Note: the PDK is modified. The flow below ran on ASAP7 with modified .lib files, in which the cells' delays, pin capacitances and power were randomly rescaled. The results are therefore not those of the original ASAP7. The other PDK files (.lef, .gds, wire RC) are unchanged.

$ cat src/rtl/rider_balance_detect.sv
// -----------------------------------------------------------------------------
// rider_balance_detect
//   Watches the held load-cell and battery readings and decides when a rider
//   is mounted and balanced long enough to enable steering. Flags a dismount
//   with a one-clock pulse and reports a low battery.
//
//   Ports:
//     clk        system clock
//     rst_n      asynchronous active-low reset
//     lft_ld     latest left load-cell reading (12 bit)
//     rght_ld    latest right load-cell reading (12 bit)
//     batt       latest battery reading (12 bit)
//     en_steer   high while steering is enabled (registered)
//     rider_off  one-clock pulse after a dismount (registered)
//     batt_low   registered batt < BATT_THRES
// -----------------------------------------------------------------------------
module rider_balance_detect #(
  parameter logic [11:0] MIN_RIDER_WT = 12'h200,
  parameter logic [11:0] WT_HYST      = 12'h040,
  parameter logic [25:0] TMR_FULL     = 26'h3FF_FFFF,
  parameter logic [11:0] BATT_THRES   = 12'h800
) (
  input  logic        clk,
  input  logic        rst_n,
  input  logic [11:0] lft_ld,
  input  logic [11:0] rght_ld,
  input  logic [11:0] batt,
  output logic        en_steer,
  output logic        rider_off,
  output logic        batt_low
);

  typedef enum logic [1:0] {
    IDLE     = 2'b00,
    WAIT     = 2'b01,
    STEER_EN = 2'b10
  } state_t;

  // Thresholds widened to the 13-bit sum width so the compares never truncate.
  localparam logic [12:0] SUM_HI = {1'b0, MIN_RIDER_WT} + {1'b0, WT_HYST};
  localparam logic [12:0] SUM_LO = {1'b0, MIN_RIDER_WT} - {1'b0, WT_HYST};

  state_t      state_r;
  state_t      nxt_state_s;
  logic [25:0] timer_r;
  logic        clr_tmr_s;
  logic        inc_tmr_s;
  logic        off_pulse_s;
  logic        en_steer_r;
  logic        rider_off_r;
  logic        batt_low_r;

  logic [12:0] sum_s;
  logic [11:0] diff_s;
  logic        sum_gt_min_s;
  logic        sum_lt_min_s;
  logic        diff_gt_1_4_s;
  logic        diff_gt_15_16_s;

  // Weight sum, absolute imbalance and the threshold flags derived from them.
  always_comb begin
    sum_s = {1'b0, lft_ld} + {1'b0, rght_ld};
    if (lft_ld >= rght_ld) begin
      diff_s = lft_ld - rght_ld;
    end else begin
      diff_s = rght_ld - lft_ld;
    end
    // Between SUM_LO and SUM_HI both flags stay low, so the FSM holds.
    sum_gt_min_s    = (sum_s > SUM_HI);
    sum_lt_min_s    = (sum_s < SUM_LO);
    diff_gt_1_4_s   = ({1'b0, diff_s} > (sum_s >> 2));
    diff_gt_15_16_s = ({1'b0, diff_s} > (sum_s - (sum_s >> 4)));
  end

  // State register.
  always_ff @(posedge clk or negedge rst_n) begin
    if (!rst_n) begin
      state_r <= IDLE;
    end else begin
      state_r <= nxt_state_s;
    end
  end

  // Next-state logic; a light rider always wins over any lean condition.
  always_comb begin
    nxt_state_s = state_r;
    clr_tmr_s   = 1'b0;
    inc_tmr_s   = 1'b0;
    off_pulse_s = 1'b0;
    case (state_r)
      IDLE: begin
        if (sum_gt_min_s) begin
          nxt_state_s = WAIT;
          clr_tmr_s   = 1'b1;
        end else begin
          nxt_state_s = IDLE;
        end
      end
      WAIT: begin
        if (sum_lt_min_s) begin
          nxt_state_s = IDLE;
          off_pulse_s = 1'b1;
        end else if (diff_gt_1_4_s) begin
          clr_tmr_s   = 1'b1;
        end else if (timer_r == TMR_FULL) begin
          nxt_state_s = STEER_EN;
        end else begin
          inc_tmr_s   = 1'b1;
        end
      end
      STEER_EN: begin
        if (sum_lt_min_s) begin
          nxt_state_s = IDLE;
          off_pulse_s = 1'b1;
        end else if (diff_gt_15_16_s) begin
          nxt_state_s = WAIT;
          clr_tmr_s   = 1'b1;
        end else begin
          nxt_state_s = STEER_EN;
        end
      end
      default: begin
        nxt_state_s = IDLE;
      end
    endcase
  end

  // Settle timer: clears on request, counts in WAIT, saturates at TMR_FULL.
  always_ff @(posedge clk or negedge rst_n) begin
    if (!rst_n) begin
      timer_r <= 26'd0;
    end else if (clr_tmr_s) begin
      timer_r <= 26'd0;
    end else if (inc_tmr_s && (timer_r != TMR_FULL)) begin
      timer_r <= timer_r + 26'd1;
    end else begin
      timer_r <= timer_r;
    end
  end

  // Registered outputs; en_steer tracks the state being entered so it is
  // high on exactly the cycles the FSM sits in STEER_EN.
  always_ff @(posedge clk or negedge rst_n) begin
    if (!rst_n) begin
      en_steer_r  <= 1'b0;
      rider_off_r <= 1'b0;
      batt_low_r  <= 1'b0;
    end else begin
      en_steer_r  <= (nxt_state_s == STEER_EN);
      rider_off_r <= off_pulse_s;
      batt_low_r  <= (batt < BATT_THRES);
    end
  end

  assign en_steer  = en_steer_r;
  assign rider_off = rider_off_r;
  assign batt_low  = batt_low_r;

endmodule

$ cat config.mk
export PLATFORM = asap7
export DESIGN_NAME = rider_balance_detect
export DESIGN_NICKNAME = d
export VERILOG_FILES = /design/src/rtl/rider_balance_detect.sv
export SDC_FILE = /design/constraint.sdc
export NUM_CORES = 1
export LEC_CHECK = 0
export ABC_AREA = 1
export BC_NLDM_LIB_FILES = /design/modified/asap7sc7p5t_AO_RVT_FF_nldm_211120.lib /design/modified/asap7sc7p5t_INVBUF_RVT_FF_nldm_220122.lib /design/modified/asap7sc7p5t_OA_RVT_FF_nldm_211120.lib /design/modified/asap7sc7p5t_SIMPLE_RVT_FF_nldm_211120.lib /design/modified/asap7sc7p5t_SEQ_RVT_FF_nldm_220123.lib
export BUFFER_PORTS_ARGS = -buffer_cell BUFx4_ASAP7_75t_R
export CAP_MARGIN = 0
export CORE_MARGIN = 1
export CORE_UTILIZATION = 60
export CORNER = BC
export CTS_BUF_LIST = BUFx2_ASAP7_75t_R
export DETAILED_ROUTE_END_ITERATION = 10
export PLACE_DENSITY = 0.81
export SYNTH_ARGS = -nofsm -noshare
export SYNTH_HDL_FRONTEND = slang
export SYNTH_SLANG_ARGS = --single-unit
$ cat constraint.sdc
# times in ps, capacitances in fF
create_clock -name clk -period 1780 [get_ports clk]
set_input_delay 356 -clock clk [delete_from_list [all_inputs] [get_ports clk]]
set_output_delay 356 -clock clk [all_outputs]
set_load 1 [all_outputs]
$ cat asap7_excerpts/config.mk
# From asap7/config.mk (excerpt)
# The design's config.mk overrides what is set with ?=.
export DONT_USE_CELLS          = *x1p*_ASAP7* *xp*_ASAP7*
export DONT_USE_CELLS          += SDF* ICG*
export IO_PLACER_H             ?= M4
export IO_PLACER_V             ?= M5
export MIN_ROUTING_LAYER       ?= M2
export MIN_CLK_ROUTING_LAYER   ?= M4
export MAX_ROUTING_LAYER       ?= M7
$ cat asap7_excerpts/tech.lef
# From asap7/lef/asap7_tech_1x_201209.lef (excerpt)
LAYER M1
  TYPE ROUTING ;
  DIRECTION VERTICAL ;
  PITCH 0.036 ;
  WIDTH 0.018 ;
END M1
LAYER M2
  TYPE ROUTING ;
  DIRECTION HORIZONTAL ;
  WIDTH 0.018 ;
  PITCH 0.045 0.036 ;
END M2
LAYER M3
  TYPE ROUTING ;
  DIRECTION VERTICAL ;
  PITCH 0.036 ;
  WIDTH 0.018 ;
END M3
LAYER M4
  TYPE ROUTING ;
  DIRECTION HORIZONTAL ;
  PITCH 0.048 ;
  WIDTH 0.024 ;
END M4
LAYER M5
  TYPE ROUTING ;
  DIRECTION VERTICAL ;
  PITCH 0.048 ;
  WIDTH 0.024 ;
END M5
LAYER M6
  TYPE ROUTING ;
  DIRECTION HORIZONTAL ;
  PITCH 0.064 ;
  WIDTH 0.032 ;
END M6
LAYER M7
  TYPE ROUTING ;
  DIRECTION VERTICAL ;
  PITCH 0.064 ;
  WIDTH 0.032 ;
  TYPE ROUTING ;
  DIRECTION VERTICAL ;
END M7
# From asap7/lef/asap7sc7p5t_28_R_1x_220121a.lef (excerpt)
SITE asap7sc7p5t
  CLASS CORE ;
  SIZE 0.054 BY 0.270 ;
END asap7sc7p5t
$ cat asap7_excerpts/setRC.tcl
# From asap7/setRC.tcl (excerpt)
# kohm/um and fF/um, for estimates until the routed wires are extracted.
set_layer_rc -layer M2 -resistance 4.62311E-02 -capacitance 1.84542E-01
set_layer_rc -layer M3 -resistance 3.63251E-02 -capacitance 1.53955E-01
set_layer_rc -layer M4 -resistance 2.03083E-02 -capacitance 1.89434E-01
set_layer_rc -layer M5 -resistance 1.93005E-02 -capacitance 1.71593E-01
set_layer_rc -layer M6 -resistance 1.18619E-02 -capacitance 1.76146E-01
set_layer_rc -layer M7 -resistance 1.25311E-02 -capacitance 1.47030E-01
set_wire_rc -signal -resistance 3.23151E-02 -capacitance 1.73323E-01
set_wire_rc -clock -resistance 5.13971E-02 -capacitance 1.44549E-01
$ cat asap7_excerpts/modified/cells.lib
/* Modified .lib (not the original ASAP7 values) */
/* Excerpt of the modified library that the flow read. Cells: for some kinds of gate, the type with
   the most instances after synthesis (run 1). Some cells of the worst setup path after layout (run
   1) are included. Delay tables are given for some arcs of that path, cut to the rows and columns
   near its slews and loads. Of an arc's conditions, only those that set its delay on the path are
   kept. Further tables are examples, with their first few index points only. All files have the
   units and conditions of the first. Everything else is left out. */
/* /design/modified/asap7sc7p5t_AO_RVT_FF_nldm_211120.lib (modified) */
library (asap7sc7p5t_AO_RVT_FF_nldm_211120) {
  delay_model : table_lookup;
  capacitive_load_unit (1,ff);
  leakage_power_unit : "1pW";
  time_unit : "1ps";
  voltage_unit : "1V";
  input_threshold_pct_fall : 50;
  input_threshold_pct_rise : 50;
  nom_voltage : 0.77;
  output_threshold_pct_fall : 50;
  output_threshold_pct_rise : 50;
  slew_lower_threshold_pct_fall : 10;
  slew_lower_threshold_pct_rise : 10;
  slew_upper_threshold_pct_fall : 90;
  slew_upper_threshold_pct_rise : 90;
  lu_table_template (delay_template_7x7_x1) {
    variable_1 : input_net_transition;
    variable_2 : total_output_net_capacitance;
  }
  power_lut_template (power_template_7x7_x1) {
    variable_1 : input_transition_time;
    variable_2 : total_output_net_capacitance;
  }
  cell (AOI21x1_ASAP7_75t_R) {
    area : 0.11664;
    leakage_power () {
      value : 79.9847;
    }
    pin (Y) {
      direction : output;
      function : "(!A1 * !B) + (!A2 * !B)";
      max_capacitance : 23.04;
      timing () {
        related_pin : "A2";
        timing_sense : negative_unate;
        timing_type : combinational;
        cell_fall (delay_template_7x7_x1) {
          index_1 ("10, 20, 40, 80, 160, 320");
          index_2 ("1.44, 2.88, 5.76");
          values ( \
            "10.3002, 13.8579, 20.8464", \
            "12.1567, 16.1026, 23.3133", \
            "14.8603, 19.4481, 27.615", \
            "18.2538, 24.1325, 33.8904", \
            "22.1889, 29.8392, 42.4273", \
            "25.8844, 36.0726, 52.6758" \
          );
        }
      }
      internal_power () {
        related_pin : "B";
        when : "(!A1 * !A2)";
        rise_power (power_template_7x7_x1) {
          index_1 ("5, 10, 20");
          index_2 ("0.36, 0.72");
          values ( \
            "0.279328, 0.283441", \
            "0.274627, 0.276909", \
            "0.278278, 0.279094" \
          );
        }
      }
    }
    pin (A1) {
      direction : input;
      capacitance : 0.991832;
      rise_capacitance : 0.978624;
      fall_capacitance : 0.991832;
    }
    pin (A2) {
      direction : input;
      capacitance : 0.871816;
      rise_capacitance : 0.871072;
      fall_capacitance : 0.871816;
    }
    pin (B) {
      direction : input;
      capacitance : 0.993296;
      rise_capacitance : 0.993296;
      fall_capacitance : 0.991304;
    }
  }
}
/* /design/modified/asap7sc7p5t_INVBUF_RVT_FF_nldm_220122.lib (modified) */
library (asap7sc7p5t_INVBUF_RVT_FF_nldm_211120) {
  lu_table_template (delay_template_7x7_x1) {
    variable_1 : input_net_transition;
    variable_2 : total_output_net_capacitance;
  }
  cell (BUFx3_ASAP7_75t_R) {
    area : 0.08748;
    leakage_power () {
      value : 139.598;
    }
    pin (Y) {
      direction : output;
      function : "A";
      max_capacitance : 92.16;
    }
    pin (A) {
      direction : input;
      capacitance : 0.679643;
      rise_capacitance : 0.679499;
      fall_capacitance : 0.679643;
    }
  }
  cell (BUFx4_ASAP7_75t_R) {
    area : 0.10206;
    pin (Y) {
      direction : output;
      function : "A";
      max_capacitance : 184.32;
      timing () {
        related_pin : "A";
        timing_sense : positive_unate;
        timing_type : combinational;
        cell_fall (delay_template_7x7_x1) {
          index_1 ("5, 10");
          index_2 ("2.88, 5.76");
          values ( \
            "29.9367, 33.9896", \
            "32.3156, 36.4427" \
          );
        }
      }
    }
    pin (A) {
      direction : input;
      capacitance : 0.570327;
      rise_capacitance : 0.570327;
      fall_capacitance : 0.569859;
    }
  }
  cell (INVx1_ASAP7_75t_R) {
    area : 0.04374;
    leakage_power () {
      value : 45.9888;
    }
    pin (Y) {
      direction : output;
      function : "!A";
      max_capacitance : 46.08;
      timing () {
        related_pin : "A";
        timing_sense : negative_unate;
        timing_type : combinational;
        cell_fall (delay_template_7x7_x1) {
          index_1 ("10, 20, 40, 80, 160");
          index_2 ("0.72, 1.44, 2.88");
          values ( \
            "8.39281, 11.2701, 16.145", \
            "10.5668, 14.4275, 20.3896", \
            "13.2784, 18.4837, 26.5459", \
            "16.4807, 23.4655, 34.1098", \
            "19.9422, 29.259, 43.5413" \
          );
        }
      }
    }
    pin (A) {
      direction : input;
      capacitance : 0.587996;
      rise_capacitance : 0.587963;
      fall_capacitance : 0.587996;
    }
  }
}
/* /design/modified/asap7sc7p5t_OA_RVT_FF_nldm_211120.lib (modified) */
library (asap7sc7p5t_OA_RVT_FF_nldm_211120) {
  lu_table_template (delay_template_7x7_x1) {
    variable_1 : input_net_transition;
    variable_2 : total_output_net_capacitance;
  }
  cell (OAI21x1_ASAP7_75t_R) {
    area : 0.11664;
    leakage_power () {
      value : 61.355;
    }
    pin (Y) {
      direction : output;
      function : "(!A1 * !A2) + (!B)";
      max_capacitance : 46.08;
      timing () {
        related_pin : "A1";
        timing_sense : negative_unate;
        timing_type : combinational;
        cell_rise (delay_template_7x7_x1) {
          index_1 ("20, 40");
          index_2 ("11.52, 23.04, 46.08");
          values ( \
            "70.595, 122.003, 225.254", \
            "82.2091, 133.359, 236.711" \
          );
        }
      }
    }
    pin (A1) {
      direction : input;
      capacitance : 0.830271;
      rise_capacitance : 0.830271;
      fall_capacitance : 0.820696;
    }
    pin (A2) {
      direction : input;
      capacitance : 0.722876;
      rise_capacitance : 0.721999;
      fall_capacitance : 0.722876;
    }
    pin (B) {
      direction : input;
      capacitance : 0.923856;
      rise_capacitance : 0.923441;
      fall_capacitance : 0.923856;
    }
  }
}
/* /design/modified/asap7sc7p5t_SIMPLE_RVT_FF_nldm_211120.lib (modified) */
library (asap7sc7p5t_SIMPLE_RVT_FF_nldm_250407) {
  lu_table_template (delay_template_7x7) {
    variable_1 : input_net_transition;
    variable_2 : total_output_net_capacitance;
  }
  power_lut_template (power_template_7x7) {
    variable_1 : input_transition_time;
    variable_2 : total_output_net_capacitance;
  }
  cell (AND2x2_ASAP7_75t_R) {
    area : 0.08748;
    cell_leakage_power : 131.601;
    leakage_power () {
      value : 131.601;
    }
    pin (Y) {
      direction : output;
      function : "(A * B)";
      max_capacitance : 92.16;
      timing () {
        related_pin : "A";
        timing_sense : positive_unate;
        timing_type : combinational;
        cell_fall (delay_template_7x7) {
          index_1 ("20, 40, 80");
          index_2 ("1.44, 2.88");
          values ( \
            "27.742, 30.9023", \
            "35.1142, 38.414", \
            "45.556, 49.1312" \
          );
        }
      }
    }
    pin (A) {
      direction : input;
      capacitance : 0.492008;
      rise_capacitance : 0.492008;
      fall_capacitance : 0.482185;
    }
    pin (B) {
      direction : input;
      capacitance : 0.502;
      rise_capacitance : 0.501241;
      fall_capacitance : 0.502;
    }
  }
  cell (FAx1_ASAP7_75t_R) {
    area : 0.20412;
    pin (CON) {
      direction : output;
      function : "(!A * !B) + (!A * !CI) + (!B * !CI)";
      max_capacitance : 46.08;
      timing () {
        related_pin : "CI";
        timing_sense : negative_unate;
        timing_type : combinational;
        when : "(A * !B)";
        cell_fall (delay_template_7x7) {
          index_1 ("10, 20, 40");
          index_2 ("1.44, 2.88, 5.76");
          values ( \
            "21.5485, 29.8572, 46.2332", \
            "25.7232, 34.0546, 50.4854", \
            "32.5584, 42.3511, 59.0475" \
          );
        }
      }
    }
    pin (SN) {
      direction : output;
      function : "(A * B * !CI) + (A * !B * CI) + (!A * B * CI) + (!A * !B * !CI)";
      max_capacitance : 46.08;
    }
    pin (A) {
      direction : input;
      capacitance : 1.32813;
      rise_capacitance : 1.32813;
      fall_capacitance : 1.32691;
    }
    pin (B) {
      direction : input;
      capacitance : 1.45729;
      rise_capacitance : 1.45516;
      fall_capacitance : 1.45729;
    }
    pin (CI) {
      direction : input;
      capacitance : 1.07334;
      rise_capacitance : 1.07188;
      fall_capacitance : 1.07334;
    }
  }
  cell (MAJx2_ASAP7_75t_R) {
    area : 0.13122;
    cell_leakage_power : 123.116;
    leakage_power () {
      value : 123.116;
    }
    pin (Y) {
      direction : output;
      function : "(A * B) + (A * C) + (B * C)";
      max_capacitance : 92.16;
    }
    pin (A) {
      direction : input;
      capacitance : 0.429058;
      rise_capacitance : 0.429058;
      fall_capacitance : 0.428859;
    }
    pin (B) {
      direction : input;
      capacitance : 0.812955;
      rise_capacitance : 0.805773;
      fall_capacitance : 0.812955;
    }
    pin (C) {
      direction : input;
      capacitance : 0.700089;
      rise_capacitance : 0.698432;
      fall_capacitance : 0.700089;
    }
  }
  cell (NAND2x1_ASAP7_75t_R) {
    area : 0.08748;
    cell_leakage_power : 68.6414;
    leakage_power () {
      value : 68.6414;
    }
    pin (Y) {
      direction : output;
      function : "(!A) + (!B)";
      max_capacitance : 46.08;
      internal_power () {
        related_pin : "B";
        rise_power (power_template_7x7) {
          index_1 ("5, 10");
          index_2 ("0.72, 1.44");
          values ( \
            "0.233093, 0.254846", \
            "0.212594, 0.231467" \
          );
        }
      }
    }
    pin (A) {
      direction : input;
      capacitance : 0.722917;
      rise_capacitance : 0.722917;
      fall_capacitance : 0.700358;
    }
    pin (B) {
      direction : input;
      capacitance : 0.723969;
      rise_capacitance : 0.72289;
      fall_capacitance : 0.723969;
    }
  }
  cell (NAND2x2_ASAP7_75t_R) {
    area : 0.1458;
    pin (Y) {
      direction : output;
      function : "(!A) + (!B)";
      max_capacitance : 92.16;
      timing () {
        related_pin : "B";
        timing_sense : negative_unate;
        timing_type : combinational;
        cell_rise (delay_template_7x7) {
          index_1 ("5, 10, 20");
          index_2 ("1.44, 2.88");
          values ( \
            "9.26012, 12.326", \
            "11.5675, 14.6612", \
            "14.8486, 18.9286" \
          );
        }
      }
    }
    pin (A) {
      direction : input;
      capacitance : 1.40639;
      rise_capacitance : 1.40639;
      fall_capacitance : 1.36425;
    }
    pin (B) {
      direction : input;
      capacitance : 1.48858;
      rise_capacitance : 1.48603;
      fall_capacitance : 1.48858;
    }
  }
  cell (NOR2x1_ASAP7_75t_R) {
    area : 0.08748;
    cell_leakage_power : 32.5698;
    leakage_power () {
      value : 32.5698;
    }
    pin (Y) {
      direction : output;
      function : "(!A * !B)";
      max_capacitance : 46.08;
    }
    pin (A) {
      direction : input;
      capacitance : 0.980496;
      rise_capacitance : 0.947475;
      fall_capacitance : 0.980496;
    }
    pin (B) {
      direction : input;
      capacitance : 0.993771;
      rise_capacitance : 0.993771;
      fall_capacitance : 0.992007;
    }
  }
  cell (NOR2x2_ASAP7_75t_R) {
    area : 0.1458;
    pin (Y) {
      direction : output;
      function : "(!A * !B)";
      max_capacitance : 92.16;
      timing () {
        related_pin : "B";
        timing_sense : negative_unate;
        timing_type : combinational;
        cell_fall (delay_template_7x7) {
          index_1 ("10, 20");
          index_2 ("1.44, 2.88, 5.76");
          values ( \
            "12.3241, 15.7093, 21.7372", \
            "15.2788, 19.7556, 26.927" \
          );
        }
      }
    }
    pin (A) {
      direction : input;
      capacitance : 1.89748;
      rise_capacitance : 1.8349;
      fall_capacitance : 1.89748;
    }
    pin (B) {
      direction : input;
      capacitance : 2.00392;
      rise_capacitance : 2.00392;
      fall_capacitance : 2.00012;
    }
  }
  cell (OR2x2_ASAP7_75t_R) {
    area : 0.08748;
    cell_leakage_power : 110.003;
    leakage_power () {
      value : 110.003;
    }
    pin (Y) {
      direction : output;
      function : "(A) + (B)";
      max_capacitance : 92.16;
      timing () {
        related_pin : "A";
        timing_sense : positive_unate;
        timing_type : combinational;
        cell_rise (delay_template_7x7) {
          index_1 ("5, 10, 20");
          index_2 ("1.44, 2.88");
          values ( \
            "17.2833, 20.1332", \
            "19.1717, 22.0143", \
            "22.7309, 25.5734" \
          );
        }
      }
    }
    pin (A) {
      direction : input;
      capacitance : 0.516707;
      rise_capacitance : 0.50536;
      fall_capacitance : 0.516707;
    }
    pin (B) {
      direction : input;
      capacitance : 0.514838;
      rise_capacitance : 0.514838;
      fall_capacitance : 0.514324;
    }
  }
  cell (TIEHIx1_ASAP7_75t_R) {
    area : 0.04374;
    cell_leakage_power : 0.570798;
    leakage_power () {
      value : 0.570798;
    }
    pin (H) {
      direction : output;
      function : "1";
    }
  }
  cell (XOR2x2_ASAP7_75t_R) {
    area : 0.16038;
    cell_leakage_power : 200.304;
    leakage_power () {
      value : 200.304;
    }
    pin (Y) {
      direction : output;
      function : "(A * !B) + (!A * B)";
      max_capacitance : 92.16;
      timing () {
        related_pin : "A";
        timing_sense : positive_unate;
        timing_type : combinational;
        when : "!B";
        cell_fall (delay_template_7x7) {
          index_1 ("20, 40");
          index_2 ("5.76, 11.52, 23.04");
          values ( \
            "43.884, 54.5622, 74.4326", \
            "51.9148, 62.6316, 82.5682" \
          );
        }
      }
    }
    pin (A) {
      direction : input;
      capacitance : 0.91616;
      rise_capacitance : 0.845221;
      fall_capacitance : 0.91616;
    }
    pin (B) {
      direction : input;
      capacitance : 0.995201;
      rise_capacitance : 0.995201;
      fall_capacitance : 0.989184;
    }
  }
}
/* /design/modified/asap7sc7p5t_SEQ_RVT_FF_nldm_220123.lib (modified) */
library (asap7sc7p5t_SEQ_RVT_FF_nldm_220123) {
  lu_table_template (delay_template_7x7) {
    variable_1 : input_net_transition;
    variable_2 : total_output_net_capacitance;
  }
  power_lut_template (passive_power_template_7x1) {
    variable_1 : input_transition_time;
  }
  cell (DFFASRHQNx1_ASAP7_75t_R) {
    area : 0.37908;
    leakage_power () {
      value : 217.365;
    }
    pin (QN) {
      direction : output;
      function : "IQN";
      max_capacitance : 46.08;
      timing () {
        related_pin : "CLK";
        timing_sense : non_unate;
        timing_type : rising_edge;
        cell_rise (delay_template_7x7) {
          index_1 ("5, 10");
          index_2 ("0.72, 1.44");
          values ( \
            "43.5938, 47.7614", \
            "45.3816, 49.5612" \
          );
        }
      }
    }
    pin (CLK) {
      direction : input;
      capacitance : 0.33208;
      rise_capacitance : 0.33208;
      fall_capacitance : 0.331952;
      internal_power () {
        when : "(!D * !RESETN * !SETN * !QN)";
        rise_power (passive_power_template_7x1) {
          index_1 ("5, 10");
          values ( \
            "0.478335, 0.471414" \
          );
        }
      }
    }
    pin (D) {
      direction : input;
      capacitance : 0.411463;
      rise_capacitance : 0.411463;
      fall_capacitance : 0.409537;
    }
    pin (RESETN) {
      direction : input;
      capacitance : 0.52992;
      rise_capacitance : 0.52992;
      fall_capacitance : 0.5282;
    }
    pin (SETN) {
      direction : input;
      capacitance : 0.768544;
      rise_capacitance : 0.766993;
      fall_capacitance : 0.768544;
    }
    ff (IQN,IQNN) {
      clear : "!SETN";
      clocked_on : "CLK";
      next_state : "!D";
      preset : "!RESETN";
    }
  }
}
The following results are with the modified .lib, not the original.
**Cells and area after synthesis (run 1), for the excerpt's cell types**

Instances and area:

| cell | count | area (µm²) |
|---|---|---|
| INVx1 | 183 | 8.004 |
| NAND2x1 | 134 | 11.722 |
| AOI21x1 | 123 | 14.347 |
| OAI21x1 | 51 | 5.949 |
| NOR2x1 | 51 | 4.461 |
| DFFASRHQNx1 | 30 | 11.372 |
| AND2x2 | 22 | 1.925 |
| XOR2x2 | 20 | 3.208 |
| NAND2x2 | 20 | 2.916 |
| BUFx3 | 7 | 0.612 |
| MAJx2 | 5 | 0.656 |
| NOR2x2 | 4 | 0.583 |
| OR2x2 | 4 | 0.350 |
| FAx1 | 2 | 0.408 |
| TIEHIx1 | 1 | 0.044 |
| types not in the excerpt (24) | 179 | 23.532 |
| total | 836 | 90.090 |

**Worst setup path after layout (run 1), arc by arc**

Loads are pin plus wire capacitance. Wire resistance can move a delay away from a plain table lookup.

- Kind: in2reg
- Arrival at the input port: 356.0 ps

Arcs:

| cell | arc | edge in and out | input wire delay (ps) | slew at the input (ps) | fanout | output load (fF) | cell delay (ps) |
|---|---|---|---|---|---|---|---|
| BUFx4 | A to Y | fall to fall | 0.0 | 0.1 | 3 | 2.52 | 27.1 |
| NAND2x1 | B to Y | fall to rise | 0.1 | 13.8 | 2 | 1.78 | 17.5 |
| INVx1 | A to Y | rise to fall | 0.2 | 23.9 | 1 | 1.13 | 13.4 |
| FAx1 | CI to CON | fall to rise | 0.1 | 16.1 | 2 | 1.67 | 30.4 |
| INVx1 | A to Y | rise to fall | 0.0 | 47.9 | 2 | 1.89 | 22.1 |
| NAND2x1 | A to Y | fall to rise | 0.1 | 28.7 | 1 | 0.94 | 21.8 |
| AOI21x1 | A2 to Y | rise to fall | 0.1 | 22.7 | 4 | 4.32 | 19.9 |
| XOR2x2 | A to Y | fall to fall | 0.8 | 31.1 | 7 | 6.68 | 49.7 |
| AND2x2 | A to Y | fall to fall | 0.4 | 32.5 | 2 | 1.45 | 32.3 |
| INVx1 | A to Y | fall to rise | 0.1 | 11.9 | 1 | 1.17 | 12.0 |
| FAx1 | CI to CON | rise to fall | 0.1 | 14.7 | 2 | 1.70 | 25.0 |
| INVx1 | A to Y | fall to rise | 0.1 | 43.8 | 2 | 2.36 | 28.1 |
| (+4 left out) | - | - | - | - | - | - | - |
| AOI21x1 | A1 to Y | rise to fall | 0.6 | 19.9 | 6 | 5.97 | 25.7 |
| INVx2 | A to Y | fall to rise | 0.5 | 40.8 | 2 | 1.60 | 16.3 |
| NAND2x1 | B to Y | rise to fall | 0.1 | 19.5 | 1 | 0.93 | 11.9 |
| AOI21x1 | A2 to Y | fall to rise | 0.0 | 18.2 | 2 | 2.13 | 17.2 |
| AOI21x1 | B to Y | rise to fall | 0.3 | 22.9 | 1 | 1.43 | 12.9 |
| NAND2x2 | A to Y | fall to rise | 0.1 | 17.1 | 2 | 2.26 | 18.5 |
| INVx2 | A to Y | rise to fall | 0.2 | 20.3 | 1 | 1.53 | 10.2 |
| NAND2x2 | B to Y | fall to rise | 0.1 | 12.2 | 1 | 2.10 | 13.7 |
| NOR2x2 | B to Y | rise to fall | 0.2 | 18.1 | 2 | 1.50 | 14.9 |
| OAI21x1 | A1 to Y | fall to rise | 0.0 | 23.9 | 24 | 20.82 | 111.3 |
| AOI21x1 | A2 to Y | rise to fall | 2.9 | 232.1 | 4 | 3.44 | 35.3 |
| NAND2x1 | B to Y | fall to rise | 0.2 | 56.8 | 1 | 0.74 | 22.7 |

- Data arrival time: 1,051.2 ps
- Data required time: 1,817.5 ps
- Setup slack: 766.2 ps

The following results are with the modified .lib, not the original.
==> metrics.yaml, run 1 <==
status: "finished, final reports clean"
cts_tree: "done"
clock_skew_ps: 2.98
final_common_cell: "INVx1"
synth.avg_cell_area_um2: 0.108
drt-m2-wl_um: 550
powerDensity_nw_per_um2: 1760
worstPathArrival_ps: 1051
fill_cells: 871
nets: 931
yosys_register_bits: 30
regArea_um2: 11.4
drc: 0
ir_drop_v: 0.000820
area_growth_pct: 6.93
dr.pass1.iters: 3
rr_worst_depth: 14
viasPerCell: 6.48
clkSinkCount: 30
worstPathRequired_ps: 1817
path_class: "in -> reg"
overflow: 0
cts_made_buffers: 5
clkLatencyLatePin_ps: 56
synthTopCellsByArea: "AOI21x1 16%, NAND2x1 13%, DFFASRHQNx1 13%"
min_period_over_period_pct: 57.0
relSlewSlack_pct: 22.4
wl_m3_um: 851
synthCells: 836
leakage_nw: 54.2
period_minus_slack_ps: 1014
finalHoldViolCount: 0
drtIter0Drc: 88
crit_fanout: 24
routabilityCongestion: 0.571
fmaxAchievable_mhz: 986
async_reset_ff_share_pct: 100
yosys_warnings: 1
grt_pass1_wl_um: 2660
rows: 45
root_buffer: "BUFx2"
drive_gt1_share_pct: 17.3
num_io_pins: 41
drv_cap: 0
end_kind: "flip-flop"
h-tree-depth: 2
ctsResizeCount: 0
rsz0062_at_grt: "false"
hold_buffers: 0
layout_common_cells: "184 x INVx1, 134 x NAND2x1, 123 x AOI21x1"
grt_pass1_vias: 6152
grt_use_total_pct: 9.44
tns_ps: 0
die_y_um: 14.3
synthDistinctLibCells: 39
synth_area_leader_cell: "AOI21x1"
yosys.area.top_type_share_pct: 15.9
antenna_left: 0
setup_viol: 0
avgRoutedWirePerCell_um: 1.53
core_um2: 148
total_power_mw: 0.170
hp-class: "reg -> reg"
startpoint_type: "input port"
multi_input_area_um2: 68.1
dieWidth_um: 14.3
clk_path_buf_depth: 2
grt_max_degree: 31
initial_core_util_pct: 60.8
synth-seq-area-share_pct: 12.6
dieArea_um2: 203
hpwl_um: 1310
portBuffers: 29
hold_depth: 3
wl_um: 1500
m4_length_um: 81
syn-cell-area_um2: 90.1
antenna_cells: 0
drv_slew: 0
cts_setup_buffers: 0
worst_slew_pin_slew_ps: 248
path_clk_slew_ps: 22
synthFlopType: "DFFASRHQNx1"
via_count: 6353
[state kept, by name, indices dropped and copies added, names as in the netlist]
register   flops
state_r        1
timer_r       26
batt_low       1
en_steer       1
rider_off      1
[report_power, final]
part           internal [mW]  switching, mW
sequential            0.0230       0.000853
combinational         0.0507         0.0841
clock                0.00500        0.00581
total                 0.0788         0.0908
[cells in the mapped netlist, types with 4 or more instances]
master       number
NOR2x2            4
AOI211x1         34
OAI21x1          51
AOI21x1         123
NAND2x1         134
NOR2x1           51
BUFx3             7
INVx2            19
NAND2x2          20
AO21x1           27
AO221x1           4
DFFASRHQNx1      30
MAJx2             5
AOI22x1           7
AND2x2           22
XNOR2x2          12
NAND3x1          33
AND3x1           15
NAND3x2           4
OR2x2             4
XOR2x2           20
INVx1           183
[worst paths after layout]
kind | start | to | slack (ps)
worst max-delay path | rght_ld[0] | state_r[0] | 766
worst min-delay path | timer_r[25] | timer_r[25] | 59
worst max register to register | timer_r[0] | timer_r[19] | 1082
worst min register to register | timer_r[25] | timer_r[25] | 59
max in group asynchronous | rst_n | timer_r[25] | 1452
min in group asynchronous | rst_n | timer_r[8] | 312
[per-stage QoR]
step           cells  hold slack, ps  util [%]  cell area (µm²)  setup WS [ps]
5_1_grt          980            62.6      65.0             96.3            723
3_5_place_dp     974            58.6      64.7             95.9            706
4_1_cts          980            59.0      65.0             96.3            765
6_report         980            58.6      65.0             96.3            766
2_1_floorplan    865            56.5         -             91.4            864
3_3_place_gp     974            57.7      64.7             95.9            714
[per-layer routing]
metal	share of wire, %	global-route usage [%]
M2	37	20.1
M3	57	22.2
M4	5.4	1.36
M5	1.2	1.24
M6	0	0
M7	0	0
[area by class of cell]
type                    instances  share of cell area, %
multi-input cells             588                   70.7
repair buffers                 31                   3.25
flip-flops and latches         30                   11.8
well taps                      90                   2.72
clock buffers                   5                  0.378
inverters                     205                   9.70
clock inverters                 1                 0.0454
tie cells                      30                   1.36
[critical path: stages]
cell and delay [ps]:
BUFx4 27, NAND2x1 17, INVx1 13, FAx1 30, INVx1 22, NAND2x1 22
AOI21x1 20, XOR2x2 50, AND2x2 32, INVx1 12, FAx1 25, INVx1 28
OAI21x1 22, AOI21x1 20, AOI21x1 20, INVx3 16, AOI21x1 26, INVx2 16
NAND2x1 12, AOI21x1 17, AOI21x1 13, NAND2x2 19, INVx2 10, NAND2x2 14
NOR2x2 15, OAI21x1 111, AOI21x1 35, NAND2x1 23
[kinds of logic (layout without fill, tap and decap cells)]
| family | after synthesis | in the layout | share of synthesized area [%] |
|---|---|---|---|
| compound gates | 254 | 254 | 34.8 |
| buf+inv | 217 | 242 | 11.7 |
| simple gates | 295 | 295 | 34.0 |
| other cells | 1 | 30 | 0.0486 |
| flops | 30 | 30 | 12.6 |
| xor+xnor | 32 | 32 | 5.70 |
| fa+ha+maj | 7 | 7 | 1.18 |
(Power assumes the default switching activity.)
==> run 2: changes to the inputs <==
--- a/config.mk
+++ b/config.mk
@@ -10,11 +10,11 @@
 export BUFFER_PORTS_ARGS = -buffer_cell BUFx4_ASAP7_75t_R
 export CAP_MARGIN = 0
 export CORE_MARGIN = 1
-export CORE_UTILIZATION = 60
+export CORE_UTILIZATION = 57
 export CORNER = BC
 export CTS_BUF_LIST = BUFx2_ASAP7_75t_R
 export DETAILED_ROUTE_END_ITERATION = 10
-export PLACE_DENSITY = 0.81
+export PLACE_DENSITY = 0.8
 export SYNTH_ARGS = -nofsm -noshare
 export SYNTH_HDL_FRONTEND = slang
 export SYNTH_SLANG_ARGS = --single-unit
==> constraint.sdc (replaced) <==
# times in ps, capacitances in fF
create_clock -name clk -period 916 [get_ports clk]
set_input_delay 183.2 -clock clk [delete_from_list [all_inputs] [get_ports clk]]
set_output_delay 183.2 -clock clk [all_outputs]
set_load 1 [all_outputs]
The following results are with the modified .lib, not the original.
==> metrics.yaml, run 2 (synthesis results as in run 1) <==
area_growth_pct: 7.09  # was 6.93%
grt_pass1_wl_um: 2690  # was 2660 µm
finalHoldViolCount: 0  # unchanged
drv_slew: 0  # unchanged
crit_chain: "BUFx4 -> INVx2 -> NAND2x1 -> NAND2x2 -> NAND2x1 -> NOR2x2 -> AOI21x1 -> NAND2x2 -> INVx2 -> AO21x1 -> AOI21x1 -> XOR2x2 -> INVx1 -> OAI21x1 -> AOI21x1 -> OAI21x1 -> NAND2x1 -> AOI211x1 -> NAND3x1 -> AOI21x1 -> NAND2x1 -> INVx1"
dr.pass1.iters: 4  # was 3
hpwl_um: 1330  # was 1310 µm
r2r_setup_slack_ps: 212  # was 1082 ps
clkSinkCount: 30  # unchanged
h-tree-depth: 2  # unchanged
status: "finished, final reports clean"  # unchanged
portBuffers: 29  # unchanged
layout_common_cells: "184 x INVx1, 134 x NAND2x1, 123 x AOI21x1"  # unchanged
rr_worst_depth: 14  # unchanged
cts_tree: "done"  # unchanged
relSlewSlack_pct: 16.8  # was 22.4%
dieWidth_um: 14.6  # was 14.3 µm
period_minus_slack_ps: 781
crit_buf_inv: 5  # was 8
end_kind: "flip-flop"  # unchanged
drt-m2-wl_um: 576  # was 550 µm
path_class: "in -> reg"  # unchanged
setup_ws_ps: 135  # was 766 ps
wl_um: 1550  # was 1500 µm
antenna_left: 0  # unchanged
cpLargestDelayFamily: "compound AO/OA/AOI/OAI gates"  # unchanged
worstPathRequired_ps: 958  # was 1817 ps
die_y_um: 14.6  # was 14.3 µm
dp_slack_ps: 76.5  # was 706 ps
grt_pass1_vias: 6166  # was 6152
wl_m3_um: 860  # was 851 µm
drtIter0Drc: 83  # was 88
worstPathArrival_ps: 823  # was 1051 ps
startpoint_type: "input port"  # unchanged
clock_skew_ps: 3.96  # was 2.98 ps
routabilityCongestion: 0.575  # was 0.571
placed_area_um2: 96.1  # was 95.9 µm²
rsz0062_at_grt: "false"  # unchanged
cts_made_buffers: 5  # unchanged
final_common_cell: "INVx1"  # unchanged
setup_viol: 0  # unchanged
drive_gt1_share_pct: 17.4  # was 17.3%
largest_register_ffs: 26  # unchanged
viasPerCell: 6.60  # was 6.48
avgRoutedWirePerCell_um: 1.58  # was 1.53 µm
tns_ps: 0  # unchanged
clkLatencyLatePin_ps: 58  # was 56 ps
whs_endpoint: "timer_r[25]"  # unchanged
root_buffer: "BUFx2"  # unchanged
overflow: 0  # unchanged
powerDensity_nw_per_um2: 3440  # was 1760 nW/µm²
nets: 932  # was 931
antenna_cells: 0  # unchanged
hp-class: "reg -> reg"  # unchanged
final_cell_area_um2: 96.5  # was 96.3 µm²
num_io_pins: 41  # unchanged
hold_buffers: 0  # unchanged
drc: 0  # unchanged
ctsResizeCount: 0  # unchanged
core_um2: 156  # was 148 µm²
hold_depth: 3  # unchanged
max_stage_delay_ps: 109  # was 111 ps
crit_fanout: 21  # was 24
fmaxAchievable_mhz: 1280
top_register: "timer_r"  # unchanged
via_count: 6490  # was 6353
cts_setup_buffers: 0  # unchanged
worst_slew_pin_slew_ps: 266  # was 248 ps
initial_core_util_pct: 57.9  # was 60.8%
rows: 46  # was 45
timing.rr.end: "timer_r[22]"  # was timer_r[19]
min_period_over_period_pct: 85.2
slowest_stage: "AOI211x1"  # was OAI21x1
r2r_start: "timer_r[0]"  # unchanged
m4_length_um: 88  # was 81 µm
top_layer: "M5"  # unchanged
dieArea_um2: 212  # was 203 µm²
grt_use_total_pct: 9.43  # was 9.44%
grt_max_degree: 31  # unchanged
clk_path_buf_depth: 2  # unchanged
worstHoldStart: "timer_r[25]"  # unchanged
drv_cap: 0  # unchanged
leakage_nw: 54.3  # was 54.2 nW
path_clk_slew_ps: 25  # was 22 ps
ir_drop_v: 0.00161  # was 0.000820 V
[run 2: cell count changes in the layout (fill, tap and decap cells not counted), sizes merged]
cell / change
BUF: +1
[run 2: routing by layer]
| layer | global-route usage [%] | vias to the layer above |
|---|---|---|
| M1 | - | 2744 |
| M2 | 20.3 | 3500 |
| M3 | 21.8 | 221 |
| M4 | 1.27 | 25 |
| M5 | 1.60 | 0 |
| M6 | 0 | 0 |
| M7 | 0 | - |
[run 2: worst register-to-register path, stage delays in order, from the launching register on]
cell and delay, ps:
DFFASRHQNx1 63, NOR2x1 27, AND2x2 31, NAND2x1 16, NOR2x1 33, AND3x1 47, AND3x1 45, AND3x1 45
AND3x1 50, AND3x1 50, AND3x2 48, AOI211x1 120, NAND3x1 78, NAND2x1 17, AOI211x1 15
[run 2: stage by stage]
step / hold slack (ps) / utilization [%] / instances / total power, mW
2_1_floorplan: 56.5 / - / 865 / 0.287
3_3_place_gp: 57.8 / 61.7 / 977 / 0.310
3_5_place_dp: 60.6 / 61.7 / 977 / 0.312
4_1_cts: 60.9 / 62.0 / 983 / 0.333
5_1_grt: 64.1 / 62.0 / 983 / 0.349
6_report: 60.8 / 62.0 / 983 / 0.332
[run 2: worst max-delay path by stage]
stage	from	end	slack, ps	cells after the start
final	rght_ld[9]	timer_r[23]	135	22
after detailed placement	lft_ld[4]	timer_r[22]	76	20
after global routing	lft_ld[4]	timer_r[23]	106	22
after CTS	lft_ld[4]	timer_r[22]	139	20
after floorplan	lft_ld[0]	timer_r[0]	172	27
after global placement	lft_ld[4]	timer_r[22]	80	20
[run 2: layout make-up]
type	count	area, µm²
Sequential cell	30	11.4
Clock inverter	1	0.0437
Inverter	205	9.35
Fill cell	880	59.1
Multi-Input combinational cell	588	68.1
Timing Repair Buffer	32	3.22
Tap cell	92	2.68
Tie cell	30	1.31
Clock buffer	5	0.365
[run 2: where the power goes]
part	switching, mW	leakage, nW	internal (mW)
registers	0.00165	3.45	0.0447
clock network	0.0122	0.256	0.00974
logic	0.165	50.6	0.0989
total	0.179	54.3	0.153
==> run 3: changes to the inputs <==
--- a/config.mk
+++ b/config.mk
@@ -5,10 +5,8 @@
 export SDC_FILE = /design/constraint.sdc
 export NUM_CORES = 1
 export LEC_CHECK = 0
-export ABC_AREA = 1
 export BC_NLDM_LIB_FILES = /design/modified/asap7sc7p5t_AO_RVT_FF_nldm_211120.lib /design/modified/asap7sc7p5t_INVBUF_RVT_FF_nldm_220122.lib /design/modified/asap7sc7p5t_OA_RVT_FF_nldm_211120.lib /design/modified/asap7sc7p5t_SIMPLE_RVT_FF_nldm_211120.lib /design/modified/asap7sc7p5t_SEQ_RVT_FF_nldm_220123.lib
 export BUFFER_PORTS_ARGS = -buffer_cell BUFx4_ASAP7_75t_R
-export CAP_MARGIN = 0
 export CORE_MARGIN = 1
 export CORE_UTILIZATION = 57
 export CORNER = BC
The following results are with the modified .lib, not the original.
==> metrics.yaml, run 3 <==
clk_path_buf_depth: 2  # unchanged
p_int_mw: 0.199  # was 0.153 mW
m4_length_um: 170  # was 88 µm
max_stage_delay_ps: 56  # was 109 ps
min_period_over_period_pct: 84.6  # was 85.2%
top_register: "timer_r"  # unchanged
sw_frac_of_total_pct: 44.8  # was 53.8%
layout_common_cells: "67 x INVx1, 53 x AO21x1, 47 x AND2x2"  # was 184 x INVx1, 134 x NAND2x1, 123 x AOI21x1
worstPathArrival_ps: 818  # was 823 ps
rows: 44  # was 46
clkSinkCount: 30  # unchanged
synthDistinctLibCells: 49  # was 39
powerDensity_nw_per_um2: 4090  # was 3440 nW/µm²
relSlewSlack_pct: 27.1  # was 16.8%
status: "finished, final reports clean"  # unchanged
dp.cells: 792  # was 977
die_y_um: 14.2  # was 14.6 µm
grt_use_total_pct: 10.3  # was 9.43%
regArea_um2: 11.4  # unchanged
p_seq_share_pct: 12.5  # was 14.0%
grt_pass1_vias: 6081  # was 6166
via_count: 6734  # was 6490
period_minus_slack_ps: 775  # was 781 ps
num_io_pins: 41  # unchanged
final-instance-count-excl-fill: 800  # was 983
yosys_warnings: 1  # unchanged
largest_register_ffs: 26  # unchanged
fmaxAchievable_mhz: 1290  # was 1280 MHz
synth.avg_cell_area_um2: 0.124  # was 0.108 µm²
drt-m2-wl_um: 617  # was 576 µm
final_common_cell: "INVx1"  # unchanged
synth.most_common_cell: "INVx1"  # unchanged
grt_pass1_wl_um: 2770  # was 2690 µm
startpoint_type: "input port"  # unchanged
end_kind: "flip-flop"  # unchanged
synthFlopType: "DFFASRHQNx1"  # unchanged
clock_skew_ps: 5.58  # was 3.96 ps
overflow: 0  # unchanged
switchingPower_mw: 0.162  # was 0.179 mW
async_reset_ff_share_pct: 100  # unchanged
dieArea_um2: 201  # was 212 µm²
drc: 0  # unchanged
drv_cap: 0  # unchanged
hold_buffers: 0  # unchanged
yosys_register_bits: 30  # unchanged
grt_max_degree: 48  # was 31
nets: 751  # was 932
top_layer: "M5"  # unchanged
antenna_cells: 0  # unchanged
viasPerCell: 8.42  # was 6.60
wl_m3_um: 885  # was 860 µm
path_class: "in -> reg"  # unchanged
clockPowerShare_pct: 6.7  # was 6.6%
slowest_stage: "BUFx3"  # was AOI211x1
finalHoldViolCount: 0  # unchanged
initial_core_util_pct: 58.7  # was 57.9%
p_comb_share_pct: 80.8  # was 79.4%
root_buffer: "BUFx2"  # unchanged
drv_slew: 0  # unchanged
drive_gt1_share_pct: 34.1  # was 17.4%
cts_tree: "done"  # unchanged
h-tree-depth: 2  # unchanged
synthTopCellsByArea: "DFFASRHQNx1 13%, XNOR2x2 8.8%, AOI221x1 7.7%"  # was AOI21x1 16%, NAND2x1 13%, DFFASRHQNx1 13%
synthCells: 682  # was 836
crit_chain: "BUFx4 -> AND2x2 -> FAx1 -> OAI21x1 -> AOI21x1 -> OA31x2 -> XNOR2x2 -> OA31x2 -> OA31x2 -> OA21x2 -> XOR2x2 -> AOI221x1 -> AND4x1 -> OR4x1 -> OAI21x1 -> BUFx3 -> AO221x1"  # was BUFx4 -> INVx2 -> NAND2x1 -> NAND2x2 -> NAND2x1 -> NOR2x2 -> AOI21x1 -> NAND2x2 -> INVx2 -> AO21x1 -> AOI21x1 -> XOR2x2 -> INVx1 -> OAI21x1 -> AOI21x1 -> OAI21x1 -> NAND2x1 -> AOI211x1 -> NAND3x1 -> AOI21x1 -> NAND2x1 -> INVx1
synth_area_leader_cell: "DFFASRHQNx1"  # was AOI21x1
cts_setup_buffers: 0  # unchanged
cp_common_cell: "OA31x2"
avgRoutedWirePerCell_um: 2.11  # was 1.58 µm
synth-seq-area-share_pct: 13.5  # was 12.6%
worstPathRequired_ps: 959  # was 958 ps
portBuffers: 29  # unchanged
antenna_left: 0  # unchanged
ir_drop_v: 0.00149  # was 0.00161 V
setup_viol: 0  # unchanged
area_growth_pct: 4.90  # was 7.09%
clkLatencyLatePin_ps: 59  # was 58 ps
wl_um: 1690  # was 1550 µm
leakage_nw: 55.7  # was 54.3 nW
cts_made_buffers: 5  # unchanged
rsz0062_at_grt: "false"  # unchanged
crit_fanout: 27  # was 21
dieWidth_um: 14.2  # was 14.6 µm
hp-class: "reg -> reg"  # unchanged
multi_input_area_um2: 66.5  # was 68.1 µm²
path_clk_slew_ps: 29  # was 25 ps
worst_slew_pin_slew_ps: 233  # was 266 ps
ys_top_cells_by_count: "66 x INVx1, 53 x AO21x1, 47 x AND2x2"  # was 183 x INVx1, 134 x NAND2x1, 123 x AOI21x1
ctsResizeCount: 0  # unchanged
tns_ps: 0  # unchanged
fill_cells: 751  # was 880
hpwl_um: 1330  # about the same
drtIter0Drc: 171  # was 83
core_um2: 144  # was 156 µm²
routabilityCongestion: 0.578  # was 0.575
dr.pass1.iters: 4  # unchanged
r2r_setup_slack_ps: 196  # was 212 ps
syn-cell-area_um2: 84.3  # was 90.1 µm²
yosys.area.top_type_share_pct: 13.5  # was 15.9%
## run 3: logic make-up (layout without fill, tap and decap cells)
group | count (synthesis) | after routing | synth area share, %
fa+ha+maj | 25 | 25 | 4.07
compound gates | 224 | 224 | 35.8
flops | 30 | 30 | 13.5
other cells | 1 | 30 | 0.0519
buf+inv | 105 | 106 | 7.52
simple gates | 232 | 232 | 26.6
xor+xnor | 65 | 65 | 12.4
## run 3: power groups by stage
stage          Sequential, mW  Clock, mW  Combinational [mW]
2_1_floorplan          0.0463          0               0.276
3_3_place_gp           0.0465          0               0.285
3_5_place_dp           0.0466          0               0.290
4_1_cts                0.0451     0.0246               0.290
5_1_grt                0.0453     0.0259               0.304
6_report               0.0452     0.0243               0.292
## run 3: area by class of cell
cell class                      instances  area share [%]
Tie cell                               30            1.48
Inverter                               66            3.27
Sequential cell                        30            12.9
Clock buffer                            5           0.412
Timing Repair Buffer                   32            3.64
Multi-Input combinational cell        546            75.2
Clock inverter                          3           0.181
Tap cell                               88            2.90
## run 3: critical path, delay by kind of cell
family,cells,cell delay [ps]
AOI/OAI and AO/OA,9,322
adders and majority gates,1,30
xor gates and xnor gates,2,91
and+or+nand+nor,3,89
buffers and inverters,2,88
## run 3: routing by layer
| layer | track usage, % | vias to the layer above |
|---|---|---|
| M5 | 0.946 | 0 |
| M4 | 1.33 | 24 |
| M2 | 25.1 | 3732 |
| M6 | 0 | 0 |
| M3 | 22.1 | 420 |
| M7 | 0 | - |
| M1 | - | 2558 |
## run 3: metrics by stage
stage                     worst slack, ps  hold WS, ps  total power [mW]  cell area, µm²  util, %
after global placement               91.1         50.5             0.332            87.9     61.2
after CTS                             147         50.8             0.360            88.4     61.5
final                                 141         50.4             0.361            88.4     61.5
after detailed placement             85.8         50.7             0.336            87.9     61.2
after global routing                  125         52.7             0.375            88.4     61.5
after floorplan                       131         48.6             0.322            85.6        -
## run 3: final timing paths
kind,cells after the start,endpoint,startpoint
setup / recovery,17,state_r[0],rght_ld[0]
hold / removal,1,timer_r[25],timer_r[25]
max in group asynchronous,1,timer_r[22],rst_n
min in group asynchronous,1,batt_low,rst_n
hold reg to reg,1,timer_r[25],timer_r[25]
setup reg to reg,14,timer_r[19],timer_r[0]
